[config.mk]
export PLATFORM = ihp-sg13g2
export DESIGN_NAME = spmmio_uart
export DESIGN_NICKNAME = d
export VERILOG_FILES = /design/src/rtl/spmmio_uart.sv
export SDC_FILE = /design/constraint.sdc
export NUM_CORES = 1
export LEC_CHECK = 0
export ABC_AREA = 1
export BUFFER_PORTS_ARGS = -buffer_cell sg13g2_buf_2
export CAP_MARGIN = 5
export CORE_UTILIZATION = 50
export CTS_CLUSTER_SIZE = 6
export DETAILED_ROUTE_END_ITERATION = 7
export GPL_ROUTABILITY_DRIVEN = 0
export PLACE_DENSITY = 0.78
export SLEW_MARGIN = 20
export SYNTH_ARGS = -nofsm -noshare
export SYNTH_HDL_FRONTEND = slang
export SYNTH_SLANG_ARGS = --single-unit
[constraint.sdc]
create_clock -name clk -period 2.43 [get_ports clk]
set_clock_uncertainty 0.15 [all_clocks]
set_input_delay 0.243 -clock clk [delete_from_list [all_inputs] [get_ports clk]]
set_output_delay 0.243 -clock clk [all_outputs]
set_load 0.05 [all_outputs]
[src/rtl/spmmio_uart.sv]
`default_nettype none
// ============================================================================
// Module   : spmmio_uart
// Brief    : Memory-mapped 8N1 UART with TX/RX FIFOs, baud divisor,
//            sticky error flags and a level RX interrupt.
// Revision : 1.0 - initial release
// ============================================================================
module spmmio_uart #(
    parameter int FIFO_LOG2 = 4,
    parameter int DIV_RESET = 433
) (
    input  logic        clk,
    input  logic        reset,
    input  logic [0:3]  adr,
    input  logic        cs,
    input  logic [0:3]  sel,
    input  logic        we,
    input  logic [0:31] d,
    output logic [0:31] q,
    output logic        uart_txd,
    input  logic        uart_rxd,
    output logic        irq
);

    localparam int                   c_DEPTH    = 1 << FIFO_LOG2;
    localparam logic [FIFO_LOG2:0]   c_CNT_FULL = {1'b1, {FIFO_LOG2{1'b0}}};
    localparam logic [FIFO_LOG2:0]   c_CNT_ONE  = {{FIFO_LOG2{1'b0}}, 1'b1};
    localparam logic [FIFO_LOG2-1:0] c_PTR_ONE  = c_CNT_ONE[FIFO_LOG2-1:0];

    localparam logic [1:0] c_S_IDLE  = 2'd0;
    localparam logic [1:0] c_S_START = 2'd1;
    localparam logic [1:0] c_S_DATA  = 2'd2;
    localparam logic [1:0] c_S_STOP  = 2'd3;

    // ------------------------------------------------------------------
    // Bus decode
    // ------------------------------------------------------------------
    logic       w_wr;
    logic       w_rd;
    logic [7:0] w_wbyte;
    logic       w_stat_wr;

    assign w_wr      = cs & we;
    assign w_rd      = cs & ~we;
    assign w_wbyte   = d[24:31];
    assign w_stat_wr = w_wr && (adr == 4'd1) && sel[0];

    // ------------------------------------------------------------------
    // Configuration registers
    // ------------------------------------------------------------------
    logic [15:0] r_div;
    logic        r_loop;
    logic [16:0] w_div_p1;
    logic [15:0] w_div_half;

    assign w_div_p1   = {1'b0, r_div} + 17'd1;
    assign w_div_half = w_div_p1[16:1];

    always_ff @(posedge clk) begin
        if (reset) begin
            r_div  <= 16'(DIV_RESET);
            r_loop <= 1'b0;
        end else begin
            if (w_wr && (adr == 4'd2)) begin
                if (sel[2]) r_div[15:8] <= d[16:23];
                if (sel[3]) r_div[7:0]  <= d[24:31];
            end
            if (w_wr && (adr == 4'd3) && sel[3]) r_loop <= d[31];
        end
    end

    // ------------------------------------------------------------------
    // TX FIFO
    // ------------------------------------------------------------------
    logic [7:0]           r_tx_mem [c_DEPTH];
    logic [FIFO_LOG2-1:0] r_tx_wp;
    logic [FIFO_LOG2-1:0] r_tx_rp;
    logic [FIFO_LOG2:0]   r_tx_cnt;
    logic                 w_tx_push_req;
    logic                 w_tx_push;
    logic                 w_tx_pop;
    logic                 w_tx_full;
    logic                 w_tx_empty;
    logic                 w_txovf_set;
    logic [7:0]           w_tx_head;

    assign w_tx_push_req = w_wr && (adr == 4'd0) && sel[3];
    assign w_tx_full     = (r_tx_cnt == c_CNT_FULL);
    assign w_tx_empty    = (r_tx_cnt == '0);
    assign w_tx_push     = w_tx_push_req && (!w_tx_full || w_tx_pop);
    assign w_txovf_set   = w_tx_push_req && w_tx_full && !w_tx_pop;
    assign w_tx_head     = r_tx_mem[r_tx_rp];

    always_ff @(posedge clk) begin
        if (w_tx_push) r_tx_mem[r_tx_wp] <= w_wbyte;
    end

    always_ff @(posedge clk) begin
        if (reset) begin
            r_tx_wp  <= '0;
            r_tx_rp  <= '0;
            r_tx_cnt <= '0;
        end else begin
            if (w_tx_push) r_tx_wp <= r_tx_wp + c_PTR_ONE;
            if (w_tx_pop)  r_tx_rp <= r_tx_rp + c_PTR_ONE;
            if (w_tx_push && !w_tx_pop)      r_tx_cnt <= r_tx_cnt + c_CNT_ONE;
            else if (w_tx_pop && !w_tx_push) r_tx_cnt <= r_tx_cnt - c_CNT_ONE;
        end
    end

    // ------------------------------------------------------------------
    // TX state machine
    // ------------------------------------------------------------------
    logic [1:0]  r_tx_state, w_tx_state_nxt;
    logic [15:0] r_tx_timer, w_tx_timer_nxt;
    logic [7:0]  r_tx_shift, w_tx_shift_nxt;
    logic [2:0]  r_tx_bit,   w_tx_bit_nxt;
    logic        r_txd,      w_txd_nxt;

    always_ff @(posedge clk) begin
        if (reset) begin
            r_tx_state <= c_S_IDLE;
            r_tx_timer <= '0;
            r_tx_shift <= '0;
            r_tx_bit   <= '0;
            r_txd      <= 1'b1;
        end else begin
            r_tx_state <= w_tx_state_nxt;
            r_tx_timer <= w_tx_timer_nxt;
            r_tx_shift <= w_tx_shift_nxt;
            r_tx_bit   <= w_tx_bit_nxt;
            r_txd      <= w_txd_nxt;
        end
    end

    always_comb begin
        w_tx_state_nxt = r_tx_state;
        w_tx_timer_nxt = r_tx_timer;
        w_tx_shift_nxt = r_tx_shift;
        w_tx_bit_nxt   = r_tx_bit;
        w_txd_nxt      = r_txd;
        w_tx_pop       = 1'b0;
        case (r_tx_state)
            c_S_IDLE: begin
                if (!w_tx_empty) begin
                    w_tx_pop       = 1'b1;
                    w_tx_shift_nxt = w_tx_head;
                    w_txd_nxt      = 1'b0;
                    w_tx_timer_nxt = r_div;
                    w_tx_state_nxt = c_S_START;
                end
            end
            c_S_START: begin
                if (r_tx_timer == '0) begin
                    w_txd_nxt      = r_tx_shift[0];
                    w_tx_bit_nxt   = 3'd0;
                    w_tx_timer_nxt = r_div;
                    w_tx_state_nxt = c_S_DATA;
                end else begin
                    w_tx_timer_nxt = r_tx_timer - 16'd1;
                end
            end
            c_S_DATA: begin
                if (r_tx_timer == '0) begin
                    w_tx_timer_nxt = r_div;
                    if (r_tx_bit == 3'd7) begin
                        w_txd_nxt      = 1'b1;
                        w_tx_state_nxt = c_S_STOP;
                    end else begin
                        w_tx_shift_nxt = {1'b0, r_tx_shift[7:1]};
                        w_txd_nxt      = r_tx_shift[1];
                        w_tx_bit_nxt   = r_tx_bit + 3'd1;
                    end
                end else begin
                    w_tx_timer_nxt = r_tx_timer - 16'd1;
                end
            end
            c_S_STOP: begin
                if (r_tx_timer == '0) begin
                    // Chain straight into the next start bit when more data waits
                    if (!w_tx_empty) begin
                        w_tx_pop       = 1'b1;
                        w_tx_shift_nxt = w_tx_head;
                        w_txd_nxt      = 1'b0;
                        w_tx_timer_nxt = r_div;
                        w_tx_state_nxt = c_S_START;
                    end else begin
                        w_tx_state_nxt = c_S_IDLE;
                    end
                end else begin
                    w_tx_timer_nxt = r_tx_timer - 16'd1;
                end
            end
            default: w_tx_state_nxt = c_S_IDLE;
        endcase
    end

    // ------------------------------------------------------------------
    // RX input synchroniser and edge detect
    // ------------------------------------------------------------------
    logic w_rx_in;
    logic r_rx_sync1;
    logic r_rx_sync2;
    logic r_rx_prev;
    logic w_rx_fall;

    assign w_rx_in   = r_loop ? r_txd : uart_rxd;
    assign w_rx_fall = r_rx_prev & ~r_rx_sync2;

    always_ff @(posedge clk) begin
        if (reset) begin
            r_rx_sync1 <= 1'b1;
            r_rx_sync2 <= 1'b1;
            r_rx_prev  <= 1'b1;
        end else begin
            r_rx_sync1 <= w_rx_in;
            r_rx_sync2 <= r_rx_sync1;
            r_rx_prev  <= r_rx_sync2;
        end
    end

    // ------------------------------------------------------------------
    // RX FIFO
    // ------------------------------------------------------------------
    logic [7:0]           r_rx_mem [c_DEPTH];
    logic [FIFO_LOG2-1:0] r_rx_wp;
    logic [FIFO_LOG2-1:0] r_rx_rp;
    logic [FIFO_LOG2:0]   r_rx_cnt;
    logic                 w_rx_push_req;
    logic                 w_rx_push;
    logic                 w_rx_pop;
    logic                 w_rx_full;
    logic                 w_rx_empty;
    logic                 w_rxovr_set;
    logic                 w_ferr_set;
    logic [7:0]           w_rx_head;

    assign w_rx_full   = (r_rx_cnt == c_CNT_FULL);
    assign w_rx_empty  = (r_rx_cnt == '0);
    assign w_rx_pop    = w_rd && (adr == 4'd0) && sel[3] && !w_rx_empty;
    assign w_rx_push   = w_rx_push_req && (!w_rx_full || w_rx_pop);
    assign w_rxovr_set = w_rx_push_req && w_rx_full && !w_rx_pop;
    assign w_rx_head   = w_rx_empty ? 8'h00 : r_rx_mem[r_rx_rp];

    // ------------------------------------------------------------------
    // RX state machine
    // ------------------------------------------------------------------
    logic [1:0]  r_rx_state, w_rx_state_nxt;
    logic [15:0] r_rx_timer, w_rx_timer_nxt;
    logic [7:0]  r_rx_shift, w_rx_shift_nxt;
    logic [2:0]  r_rx_bit,   w_rx_bit_nxt;

    always_ff @(posedge clk) begin
        if (w_rx_push) r_rx_mem[r_rx_wp] <= r_rx_shift;
    end

    always_ff @(posedge clk) begin
        if (reset) begin
            r_rx_wp  <= '0;
            r_rx_rp  <= '0;
            r_rx_cnt <= '0;
        end else begin
            if (w_rx_push) r_rx_wp <= r_rx_wp + c_PTR_ONE;
            if (w_rx_pop)  r_rx_rp <= r_rx_rp + c_PTR_ONE;
            if (w_rx_push && !w_rx_pop)      r_rx_cnt <= r_rx_cnt + c_CNT_ONE;
            else if (w_rx_pop && !w_rx_push) r_rx_cnt <= r_rx_cnt - c_CNT_ONE;
        end
    end

    always_ff @(posedge clk) begin
        if (reset) begin
            r_rx_state <= c_S_IDLE;
            r_rx_timer <= '0;
            r_rx_shift <= '0;
            r_rx_bit   <= '0;
        end else begin
            r_rx_state <= w_rx_state_nxt;
            r_rx_timer <= w_rx_timer_nxt;
            r_rx_shift <= w_rx_shift_nxt;
            r_rx_bit   <= w_rx_bit_nxt;
        end
    end

    always_comb begin
        w_rx_state_nxt = r_rx_state;
        w_rx_timer_nxt = r_rx_timer;
        w_rx_shift_nxt = r_rx_shift;
        w_rx_bit_nxt   = r_rx_bit;
        w_rx_push_req  = 1'b0;
        w_ferr_set     = 1'b0;
        case (r_rx_state)
            c_S_IDLE: begin
                // Half a bit period puts later samples near mid-bit
                if (w_rx_fall) begin
                    w_rx_timer_nxt = w_div_half;
                    w_rx_state_nxt = c_S_START;
                end
            end
            c_S_START: begin
                if (r_rx_timer == '0) begin
                    if (!r_rx_sync2) begin
                        w_rx_timer_nxt = r_div;
                        w_rx_bit_nxt   = 3'd0;
                        w_rx_state_nxt = c_S_DATA;
                    end else begin
                        w_rx_state_nxt = c_S_IDLE;
                    end
                end else begin
                    w_rx_timer_nxt = r_rx_timer - 16'd1;
                end
            end
            c_S_DATA: begin
                if (r_rx_timer == '0) begin
                    w_rx_shift_nxt = {r_rx_sync2, r_rx_shift[7:1]};
                    w_rx_timer_nxt = r_div;
                    if (r_rx_bit == 3'd7) w_rx_state_nxt = c_S_STOP;
                    else                  w_rx_bit_nxt   = r_rx_bit + 3'd1;
                end else begin
                    w_rx_timer_nxt = r_rx_timer - 16'd1;
                end
            end
            c_S_STOP: begin
                if (r_rx_timer == '0) begin
                    if (r_rx_sync2) w_rx_push_req = 1'b1;
                    else            w_ferr_set    = 1'b1;
                    w_rx_state_nxt = c_S_IDLE;
                end else begin
                    w_rx_timer_nxt = r_rx_timer - 16'd1;
                end
            end
            default: w_rx_state_nxt = c_S_IDLE;
        endcase
    end

    // ------------------------------------------------------------------
    // Sticky flags: a set in the same cycle as a clear wins
    // ------------------------------------------------------------------
    logic r_rxovr;
    logic r_ferr;
    logic r_txovf;

    always_ff @(posedge clk) begin
        if (reset) begin
            r_rxovr <= 1'b0;
            r_ferr  <= 1'b0;
            r_txovf <= 1'b0;
        end else begin
            r_rxovr <= w_rxovr_set | (r_rxovr & ~(w_stat_wr & d[3]));
            r_ferr  <= w_ferr_set  | (r_ferr  & ~(w_stat_wr & d[4]));
            r_txovf <= w_txovf_set | (r_txovf & ~(w_stat_wr & d[5]));
        end
    end

    // ------------------------------------------------------------------
    // Read mux (numeric bit 31 is the bus MSB q[0])
    // ------------------------------------------------------------------
    logic [31:0] w_q;
    logic        w_tx_idle;

    assign w_tx_idle = w_tx_empty && (r_tx_state == c_S_IDLE);

    always_comb begin
        w_q = '0;
        case (adr)
            4'd0: begin
                w_q[31]  = !w_rx_empty;
                w_q[7:0] = w_rx_head;
            end
            4'd1: begin
                w_q[31]    = !w_rx_empty;
                w_q[30]    = w_tx_full;
                w_q[29]    = w_tx_idle;
                w_q[28]    = r_rxovr;
                w_q[27]    = r_ferr;
                w_q[26]    = r_txovf;
                w_q[23:16] = 8'(r_rx_cnt);
                w_q[15:8]  = 8'(r_tx_cnt);
            end
            4'd2:    w_q[15:0] = r_div;
            4'd3:    w_q[0]    = r_loop;
            default: w_q = '0;
        endcase
    end

    assign q        = w_q;
    assign uart_txd = r_txd;
    assign irq      = !w_rx_empty;

    logic w_unused;
    assign w_unused = ^{d[0:2], d[6:15], sel[1], w_div_p1[0]};

endmodule
`default_nettype wire
==> results.sh, run 1 <==
export IMPL_post_dp_hpwl_mm=54.40
export IMPL_ys_flop_type="dfrbpq_1"
export IMPL_setup_ws_ps=-127.5
export IMPL_final_common_cell="o21ai_1"
export IMPL_period_minus_slack_ps=2557
export IMPL_worstPathArrival_ps=2680
export IMPL_max_vdd_ir_drop_v=0.01330
export IMPL_drive_above_1_share_pct=11.01
export IMPL_dr_first_iter_drc_count=1390
export IMPL_ioPinCount=79
export IMPL_grt_pass1_vias=17619
export IMPL_drc_errors=0
export IMPL_h_tree_depth=4
export IMPL_critPathKind="register to register"
export IMPL_clk_latency_ps=400
export IMPL_leakagePower_nw=1859
export IMPL_grt_antenna_before_repair=0
export IMPL_die_area_um2=90180
export IMPL_final_antenna_net_count=0
export IMPL_slew_violations=0
export IMPL_grt_max_degree=17
export IMPL_placed_cells=2916
export IMPL_setup_viol=75
export IMPL_syn_inst=2421
export IMPL_clockBufferDepth=3
export IMPL_crit_fanout=8
export IMPL_outcome="finished, violations left"
export IMPL_row_count=69
export IMPL_post_route_util_pct=64.31
export IMPL_dp_slack_ps=-76.17
export IMPL_hold_path_end="r_txovf"
export IMPL_holdPathStages=4
export IMPL_start_kind="register"
export IMPL_power_density_nw_per_um2=424.6
export IMPL_core_area_um2=69110
export IMPL_r2r_start="r_tx_timer[1]"
export IMPL_hold_viol_final=0
export IMPL_hp_class="input pin to register"
export IMPL_wl_mm=76.87
export IMPL_first_pass_iters=5
export IMPL_num_tap_cells=0
export IMPL_crit_required_ps=2550
export IMPL_slew_limit_headroom_pct=86.32
export IMPL_final_cell_mix="o21ai_1, tiehi, dfrbpq_1, nand2_1, inv_1"
export IMPL_worstMarginPinSlew_ps=343.1
export IMPL_tritoncts="built"
export IMPL_synth_seq_cells=372
export IMPL_synth_cell_type_count=32
export IMPL_antenna_diode_count=0
export IMPL_die_h_um=300.3
export IMPL_min_from="sel[0]"
export IMPL_violations="fanout limit, setup timing"
export IMPL_ys_warn_count=1
export IMPL_cts_sinks=372
export IMPL_fin_crit_sh_pct=105.2
export IMPL_seq_area_frac_synth_pct=51.79
export IMPL_grt_overflow_total=0
export IMPL_worstRegToRegCells=18
export IMPL_die_w_um=300.3
export IMPL_whs_ps=52.71
export IMPL_cap_viol_max_count=0
export IMPL_fmax_mhz=391.0
export IMPL_nets=3142
export IMPL_fanout_violations=1
export IMPL_cts_buffers_inserted=79
export IMPL_rsz0062_at_grt="true"
export IMPL_rrSetupSlack_ps=-130
export IMPL_vias=18690
export IMPL_synth_area_um2=35190
export IMPL_drt_wirelength_per_cell_um=24.82
export IMPL_tns_ps=-2515
export IMPL_endpoint_kind="register"
export IMPL_path_clk_slew_ps=20
export IMPL_track_usage_pct=10.68
export IMPL_final_cells=3097
export IMPL_root_buffer="buf_8"
export IMPL_timing_rr_end="r_tx_cnt[4]"
export IMPL_area_growth_pct=26.30
export IMPL_port_buffers=59
export IMPL_synth_area_per_cell_um2=14.54
export IMPL_viasPerCell=6.035
export IMPL_grt_first_pass_wirelength_mm=116.5
export IMPL_start_util_pct=50.92
==> flip-flops by register name (all words and copies together) (netlist names), 5 cells and up, named ones only <==
register and flops:
r_rx_mem 128, r_tx_timer 16, r_rx_cnt 5, r_tx_mem 128, r_div 16, r_tx_shift 8
r_rx_shift 8, r_rx_timer 16, r_tx_cnt 5
==> layout make-up <==
type,count,area (um2)
Multi-Input combinational cell,1580,14080
Inverter,250,1370
Tie cell,377,2736
Clock buffer,81,3652
Sequential cell,372,18230
Timing Repair Buffer,437,4373
Fill cell,3289,24660
==> worst max path at each step <==
stage                  startpoint               to  cells after the start
floorplan           r_rx_timer[1]      r_rx_cnt[4]                     22
CTS                 r_rx_timer[2]   r_rx_mem[2][1]                     13
detailed placement  r_rx_timer[1]  r_rx_mem[10][4]                     13
global placement    r_rx_timer[0]  r_rx_mem[10][3]                     13
finish              r_tx_timer[1]      r_tx_cnt[4]                     18
global route        r_tx_timer[1]   r_tx_mem[8][2]                     18
==> metal layers <==
| layer | vias to the layer above | track usage (%) | wire, um |
|---|---|---|---|
| Metal3 | 866 | 15.96 | 30990 |
| Metal5 | - | 0 | 125 |
| Metal2 | 8533 | 27.27 | 40140 |
| Metal4 | 29 | 0.6184 | 5616 |
| Metal1 | 9262 | - | - |
==> cells in the mapped netlist, types with 3 or more instances <==
cell type / instances / area [um2]
buf_1: 154 / 1118
buf_4: 14 / 203.2
xor2_1: 5 / 72.58
nand2b_1: 77 / 698.5
o21ai_1: 495 / 4491
nand2_2: 5 / 54.43
nor3_2: 8 / 130.6
nor2_1: 110 / 798.3
buf_2: 48 / 435.5
a21o_1: 4 / 50.80
nand3b_1: 3 / 38.10
nor2_2: 5 / 54.43
nand3_1: 156 / 1415
xnor2_1: 13 / 188.7
a221oi_1: 20 / 290.3
inv_1: 249 / 1355
nand2_1: 385 / 2794
nand4_1: 4 / 43.55
dfrbpq_1: 372 / 18220
nor3_1: 35 / 317.5
a22oi_1: 19 / 206.1
and2_1: 4 / 36.29
a21oi_1: 210 / 1905
nor2b_1: 18 / 163.3
==> power by group <==
part,switching [mW],internal [mW]
logic,1.92,1.03
registers,0.206,8.80
clock network,2.10,4.80
==> timing repair <==
item                       CTS  global route
setup buffers               21            61
setup endpoints to repair   93           317
resized for setup           23           162
hold buffers                27             0
hold endpoints to repair    36             0
pin swaps                    3            24
==> logic make-up after synthesis <==
logic type,Yosys count,synth area share [%]
DFF,372,51.79
AOI/OAI and AO/OA,749,19.77
other,2,0.04125
muxes,1,0.05156
and+or+nand+nor,812,18.66
buffers and inverters,467,8.941
xor gates and xnor gates,18,0.7425
==> worst max-delay path, stage by stage, from the launching register on <==
cell and delay (ps):
dfrbpq_2 180, nor2_2 60, nand3_1 180, nor3_2 140, nand3_1 150, nor3_2 120, nand3_1 130, nor3_2 130
nand3_1 160, buf_1 120, buf_8 90, a21oi_2 90, buf_1 130, nand2_1 130, nand2_2 90, buf_4 120
nand2_1 80, nand2_1 60, nor2b_2 100
==> stage by stage <==
stage / instance area [um2] / total power, mW
after detailed placement: 38950 / 11.66
after CTS: 43280 / 18.65
after global routing: 44450 / 19.44
after floorplan: 37910 / 10.93
after global placement: 38950 / 11.55
final: 44450 / 18.87
Note: power is estimated with default switching activity, not from simulation.
==> run 2: changes to the inputs <==
Settings changed: CORE_MARGIN set to 20, CORE_UTILIZATION 50 to 55, PLACE_DENSITY 0.78 to 0.84, SLEW_MARGIN 20 to not set.
==> run 2 against run 1 <==
  * The run still ends with fanout limit, setup timing unresolved
  * Power is 1.3% higher
  * Count of clock-buffer cells in the layout stayed put
  * Clock power hardly changed
  * Combinational power is 7.8% higher
  * Final area is 0.92% higher
  * Via count is 4.5% higher
  * Non-clock buffer count is 35 higher
  * Setup slack better by 16 ps
  * Global-route usage is 1.1 points higher
  * Flip-flop and latch count stayed put
  * Sequential power hardly changed
  * Highest routed layer unchanged
==> results.sh, run 2 (same netlist as run 1, synthesis figures left out) <==
export IMPL_grt_overflow_total=0
export IMPL_outcome="finished, violations left"
export IMPL_setup_viol=139
export IMPL_drive_above_1_share_pct=11.78
export IMPL_placed_cell_area_um2=38840
export IMPL_grt_max_degree=17
export IMPL_path_clk_slew_ps=20
export IMPL_worstPathArrival_ps=2660
export IMPL_fmax_mhz=393.4
export IMPL_route_metal4_wl_mm=9.261
export IMPL_ioPinCount=79
export IMPL_cts_sinks=372
export IMPL_post_dp_hpwl_mm=55.38
export IMPL_h_tree_depth=4
export IMPL_cap_viol_max_count=0
export IMPL_drt_wirelength_per_cell_um=26.16
export IMPL_root_buffer="buf_8"
export IMPL_crit_required_ps=2540
export IMPL_start_util_pct=55.87
export IMPL_drc_errors=0
export IMPL_slew_limit_headroom_pct=82.44
export IMPL_num_tap_cells=0
export IMPL_multi_input_area_um2=14160
export IMPL_vias=19524
export IMPL_hp_class="input pin to register"
export IMPL_leakagePower_nw=1488
export IMPL_max_vdd_ir_drop_v=0.02430
export IMPL_setup_ws_ps=-111.9
export IMPL_crit_fanout=8
export IMPL_row_count=66
export IMPL_viasPerCell=6.234
export IMPL_rrSetupSlack_ps=-110
export IMPL_wl_metal2_mm=41.40
export IMPL_regArea_um2=18240
export IMPL_slew_violations=0
export IMPL_power_density_nw_per_um2=426.2
export IMPL_start_kind="register"
export IMPL_final_antenna_net_count=0
export IMPL_period_minus_slack_ps=2542
export IMPL_rsz0062_at_grt="true"
export IMPL_reg_top3="r_rx_mem (128), r_tx_mem (128)"
export IMPL_violations="fanout limit, setup timing"
export IMPL_worstMarginPinSlew_ps=440.3
export IMPL_clk_latency_ps=400
export IMPL_grt_first_pass_wirelength_mm=121.2
export IMPL_wl_mm=81.95
export IMPL_endpoint_kind="register"
export IMPL_grt_pass1_vias=18072
export IMPL_dr_first_iter_drc_count=1484
export IMPL_fanout_violations=1
export IMPL_total_power_mw=19.12
export IMPL_tritoncts="built"
export IMPL_first_pass_iters=5
export IMPL_final_common_cell="o21ai_1"
export IMPL_die_w_um=292.9
export IMPL_wl_metal3_mm=31.21
export IMPL_die_h_um=292.9
export IMPL_die_area_um2=85820
export IMPL_dp_slack_ps=-68.76
export IMPL_core_area_um2=62990
export IMPL_antenna_diode_count=0
export IMPL_fin_area_um2=44850
export IMPL_cts_buffers_inserted=79
export IMPL_area_growth_pct=27.46
export IMPL_critPathKind="register to register"
export IMPL_port_buffers=59
export IMPL_track_usage_pct=11.77
export IMPL_fillers=2599
export IMPL_hold_viol_final=0
export IMPL_fin_crit_sh_pct=104.6
export IMPL_maxUsedRoutingLayer="Metal5"
export IMPL_final_cell_mix="o21ai_1, tiehi, dfrbpq_1, nand2_1, buf_1"
export IMPL_nets=3177
export IMPL_grt_antenna_before_repair=0
export IMPL_clockBufferDepth=3
-- run 2: per-stage QoR --
stage / TNS (ps) / cells / hold WS (ps) / utilization (%)
after global placement: -12.17 / 2924 / 120.4 / 61.66
after detailed placement: -1352 / 2924 / 127.6 / 61.66
final: -5469 / 3132 / 57.65 / 71.21
after CTS: -95.05 / 3075 / 27.35 / 68.73
after global routing: -40270 / 3132 / 39.90 / 71.21
after floorplan: 0 / 2796 / 102.6 / -
-- run 2: final timing paths --
check | start | to | depth (start not counted)
min | sel[2] | r_div[9] | 3
max reg2reg | r_tx_timer[1] | r_tx_mem[13][3] | 19
max | r_tx_timer[1] | r_tx_mem[13][3] | 19
min reg2reg | r_tx_mem[11][0] | r_tx_mem[11][0] | 2
-- run 2: cell type report --
class                   count  share of cell area (%)
multi-input cells        1580                   31.58
tie cells                 377                   6.100
flip-flops and latches    372                   40.66
repair buffers            472                   10.42
inverters                 250                   3.099
clock buffers              81                   8.143
-- run 2: routing by layer --
metal	vias up	GRT usage (%)
Metal1	9331	-
Metal4	17	1.803
Metal2	8959	30.25
Metal3	1217	16.65
Metal5	-	0
-- run 2: what timing repair did --
action                                  in CTS  in global routing
setup buffers                               47                 94
endpoints found under the setup margin      97                316
pin swaps                                    9                 39
hold endpoints to repair                    35                  0
gates resized for setup                     21                234
hold buffers                                24                  0
-- run 2: power breakdown --
part           internal (mW)  switching [mW]
Combinational           1.15            2.04
Sequential              8.80           0.200
Clock                   4.80            2.12
-- run 2: worst max-delay path: stages, from the launching register on --
cell and delay (ps):
dfrbpq_2 190, nor2_2 80, nand3_1 120, nor3_2 130
nand3_1 170, nor3_2 150, nand3_1 140, nor3_2 140
nand3_1 180, nand2_2 70, nand2_2 60, nand2_2 40
nand2_2 130, inv_4 50, nand2_2 80, nor2_2 140
nand2_2 110, buf_1 100, buf_4 100, o21ai_1 100
==> run 3: changes to the inputs <==
Settings changed: ABC_AREA 1 to not set, CORE_UTILIZATION 55 to 56, PLACE_DENSITY 0.84 to 0.85.
==> run 3 against run 2 <==
  * The flow finishes with violations (fanout limit)
  * Sequential power down 2.9%
  * Count of clock-buffer cells in the layout is the same
  * Global-route usage grew 0.058 points
  * Power fell by 7.7%
  * Largest power group unchanged
==> results.sh, run 3 <==
export IMPL_reg_top3="r_rx_mem (128), r_tx_mem (128)"
export IMPL_fin_area_um2=42620
export IMPL_tns_ps=0
export IMPL_synth_area_per_cell_um2=19.96
export IMPL_fmax_mhz=431.0
export IMPL_grt_pass1_vias=15701
export IMPL_dp_slack_ps=265.1
export IMPL_post_dp_hpwl_mm=51.48
export IMPL_setup_viol=0
export IMPL_worstMarginPinSlew_ps=473.9
export IMPL_viasPerCell=6.987
export IMPL_r2r_start="r_rx_timer[0]"
export IMPL_drt_wirelength_per_cell_um=34.99
export IMPL_crit_chain="buf_8 -> buf_4 -> mux4_1 -> mux4_1 -> a22oi_1 -> inv_1 -> buf_2"
export IMPL_fanout_violations=1
export IMPL_max_vdd_ir_drop_v=0.007295
export IMPL_hp_class="input pin to register"
export IMPL_yosysTopAreaCell="dfrbpq_1"
export IMPL_die_w_um=295.1
export IMPL_nets=2322
export IMPL_tritoncts="built"
export IMPL_num_tap_cells=0
export IMPL_synth_area_top_cells="dfrbpq_1, mux2_1, mux4_1"
export IMPL_grt_first_pass_wirelength_mm=119.7
export IMPL_final_cell_mix="dfrbpq_1, tiehi, mux2_1, buf_1, nand2_1"
export IMPL_synth_area_um2=36430
export IMPL_crit_fanout=8
export IMPL_synth_seq_cells=372
export IMPL_timing_rr_end="r_rx_mem[2][7]"
export IMPL_clockBufferDepth=3
export IMPL_worstPathArrival_ps=1930
export IMPL_regArea_um2=18220
export IMPL_core_area_um2=63590
export IMPL_fin_crit_sh_pct=95.48
export IMPL_antenna_diode_count=0
export IMPL_port_buffers=59
export IMPL_cts_buffers_inserted=79
export IMPL_wl_metal3_mm=31.42
export IMPL_holdPathStages=3
export IMPL_ys_warn_count=1
export IMPL_endpoint_kind="output pin"
export IMPL_synthTopCellsByCount="dfrbpq_1, mux2_1, buf_1"
export IMPL_multi_input_area_um2=15520
export IMPL_cpMaxStageDelayCell="dfrbpq_1"
export IMPL_die_area_um2=87060
export IMPL_seq_area_frac_synth_pct=50.02
export IMPL_rsz0062_at_grt="false"
export IMPL_slew_limit_headroom_pct=81.10
export IMPL_cpLargestDelayFamily="buffers and inverters"
export IMPL_final_cells=2277
export IMPL_cap_viol_max_count=0
export IMPL_rrSetupSlack_ps=140
export IMPL_area_growth_pct=16.99
export IMPL_drive_above_1_share_pct=7.729
export IMPL_grt_max_degree=17
export IMPL_start_util_pct=57.30
export IMPL_critPathKind="register to output pin"
export IMPL_cts_resized=0
export IMPL_grt_overflow_total=0
export IMPL_ys_flop_type="dfrbpq_1"
export IMPL_route_metal4_wl_mm=6.751
export IMPL_h_tree_depth=4
export IMPL_synth_cell_type_count=39
export IMPL_root_buffer="buf_8"
export IMPL_setup_ws_ps=109.9
export IMPL_yosysTopAreaCellShare_pct=50.02
export IMPL_total_power_mw=17.64
export IMPL_min_from="reset"
export IMPL_placed_cells=2173
export IMPL_vias=15910
export IMPL_slew_violations=0
export IMPL_first_pass_iters=5
export IMPL_max_stage_delay_ps=360
export IMPL_hold_path_end="r_tx_state[0]"
export IMPL_hold_viol_final=0
export IMPL_placed_cell_area_um2=38610
export IMPL_syn_inst=1825
export IMPL_ioPinCount=79
export IMPL_grt_antenna_before_repair=0
export IMPL_fillers=2607
export IMPL_power_density_nw_per_um2=414.0
export IMPL_crit_required_ps=2040
export IMPL_worstRegToRegCells=6
export IMPL_dr_first_iter_drc_count=1459
export IMPL_die_h_um=295.1
export IMPL_wl_mm=79.66
export IMPL_cp_num_buf_inv=4
export IMPL_clk_latency_ps=400
export IMPL_critPathMostFrequentCell="mux4_1"
export IMPL_leakagePower_nw=1652
export IMPL_start_kind="register"
export IMPL_period_minus_slack_ps=2320
export IMPL_path_clk_slew_ps=20
export IMPL_wl_metal2_mm=41.37
export IMPL_synth_most_common_cell="dfrbpq_1"
export IMPL_cts_sinks=372
export IMPL_violations="fanout limit"
export IMPL_drc_errors=0
export IMPL_track_usage_pct=11.82
export IMPL_row_count=66
export IMPL_final_antenna_net_count=0
export IMPL_outcome="finished, violations left"
-- run 3: layout make-up --
type	count	share of cell area (%)
tie	377	6.419
timing repair buffer	249	5.031
inverter	63	0.8045
sequential	372	42.75
clock buffer	81	8.569
multi-input combinational	1135	36.42
-- run 3: per-layer routing --
layer   vias up  share of wire, %  track usage (%)
Metal5        -              0.15                0
Metal4       18               8.5            1.246
Metal3      967                39            16.61
Metal2     7575                52            31.05
Metal1     7350                 -                -
-- run 3: cells by family (layout without fill, tap and decap cells) --
logic type / count (synthesis) / in the layout / share of synthesized area, %
AOI/OAI and AO/OA: 266 / 266 / 7.421
xor gates and xnor gates: 31 / 31 / 1.235
buffers and inverters: 316 / 393 / 7.331
DFF: 372 / 372 / 50.02
muxes: 348 / 348 / 21.60
other: 2 / 377 / 0.03984
and+or+nand+nor: 490 / 490 / 12.35
-- run 3: worst register-to-register path: cells and delay by family (launching register included) --
kind	cells	stage delay, ps
buf+inv	1	230
flops	1	220
simple gates	4	1310
mux	1	250
-- run 3: where the power goes --
part | internal, mW | switching (mW) | total (mW)
sequential | 8.57 | 0.170 | 8.74
clock | 4.80 | 2.15 | 6.96
combinational | 0.735 | 1.21 | 1.95
total | 14.1 | 3.54 | 17.6
-- run 3: worst max path at each step --
stage                  start              end  slack, ps  cells after the start
3_5_place_dp   r_rx_timer[0]   r_rx_mem[7][4]        270                      7
4_1_cts             register            q[24]        100                      7
2_1_floorplan       register            q[31]        610                      6
3_3_place_gp   r_rx_timer[0]  r_rx_mem[15][6]        360                      7
5_1_grt             register            q[28]          7                      6
6_report            register            q[24]        110                      7
-- run 3: what timing repair did --
item,in CTS,in global routing
setup buffers,0,2
endpoints found under the setup margin,0,13
hold buffers,21,0
hold endpoints to repair,35,0
-- run 3: through the flow --
step | util (%) | hold slack (ps)
final | 67.03 | 50.91
after global routing | 67.03 | 31.50
after CTS | 67.00 | 14.53
after detailed placement | 60.71 | 120.6
after global placement | 60.71 | 119.9
after floorplan | - | 116.5
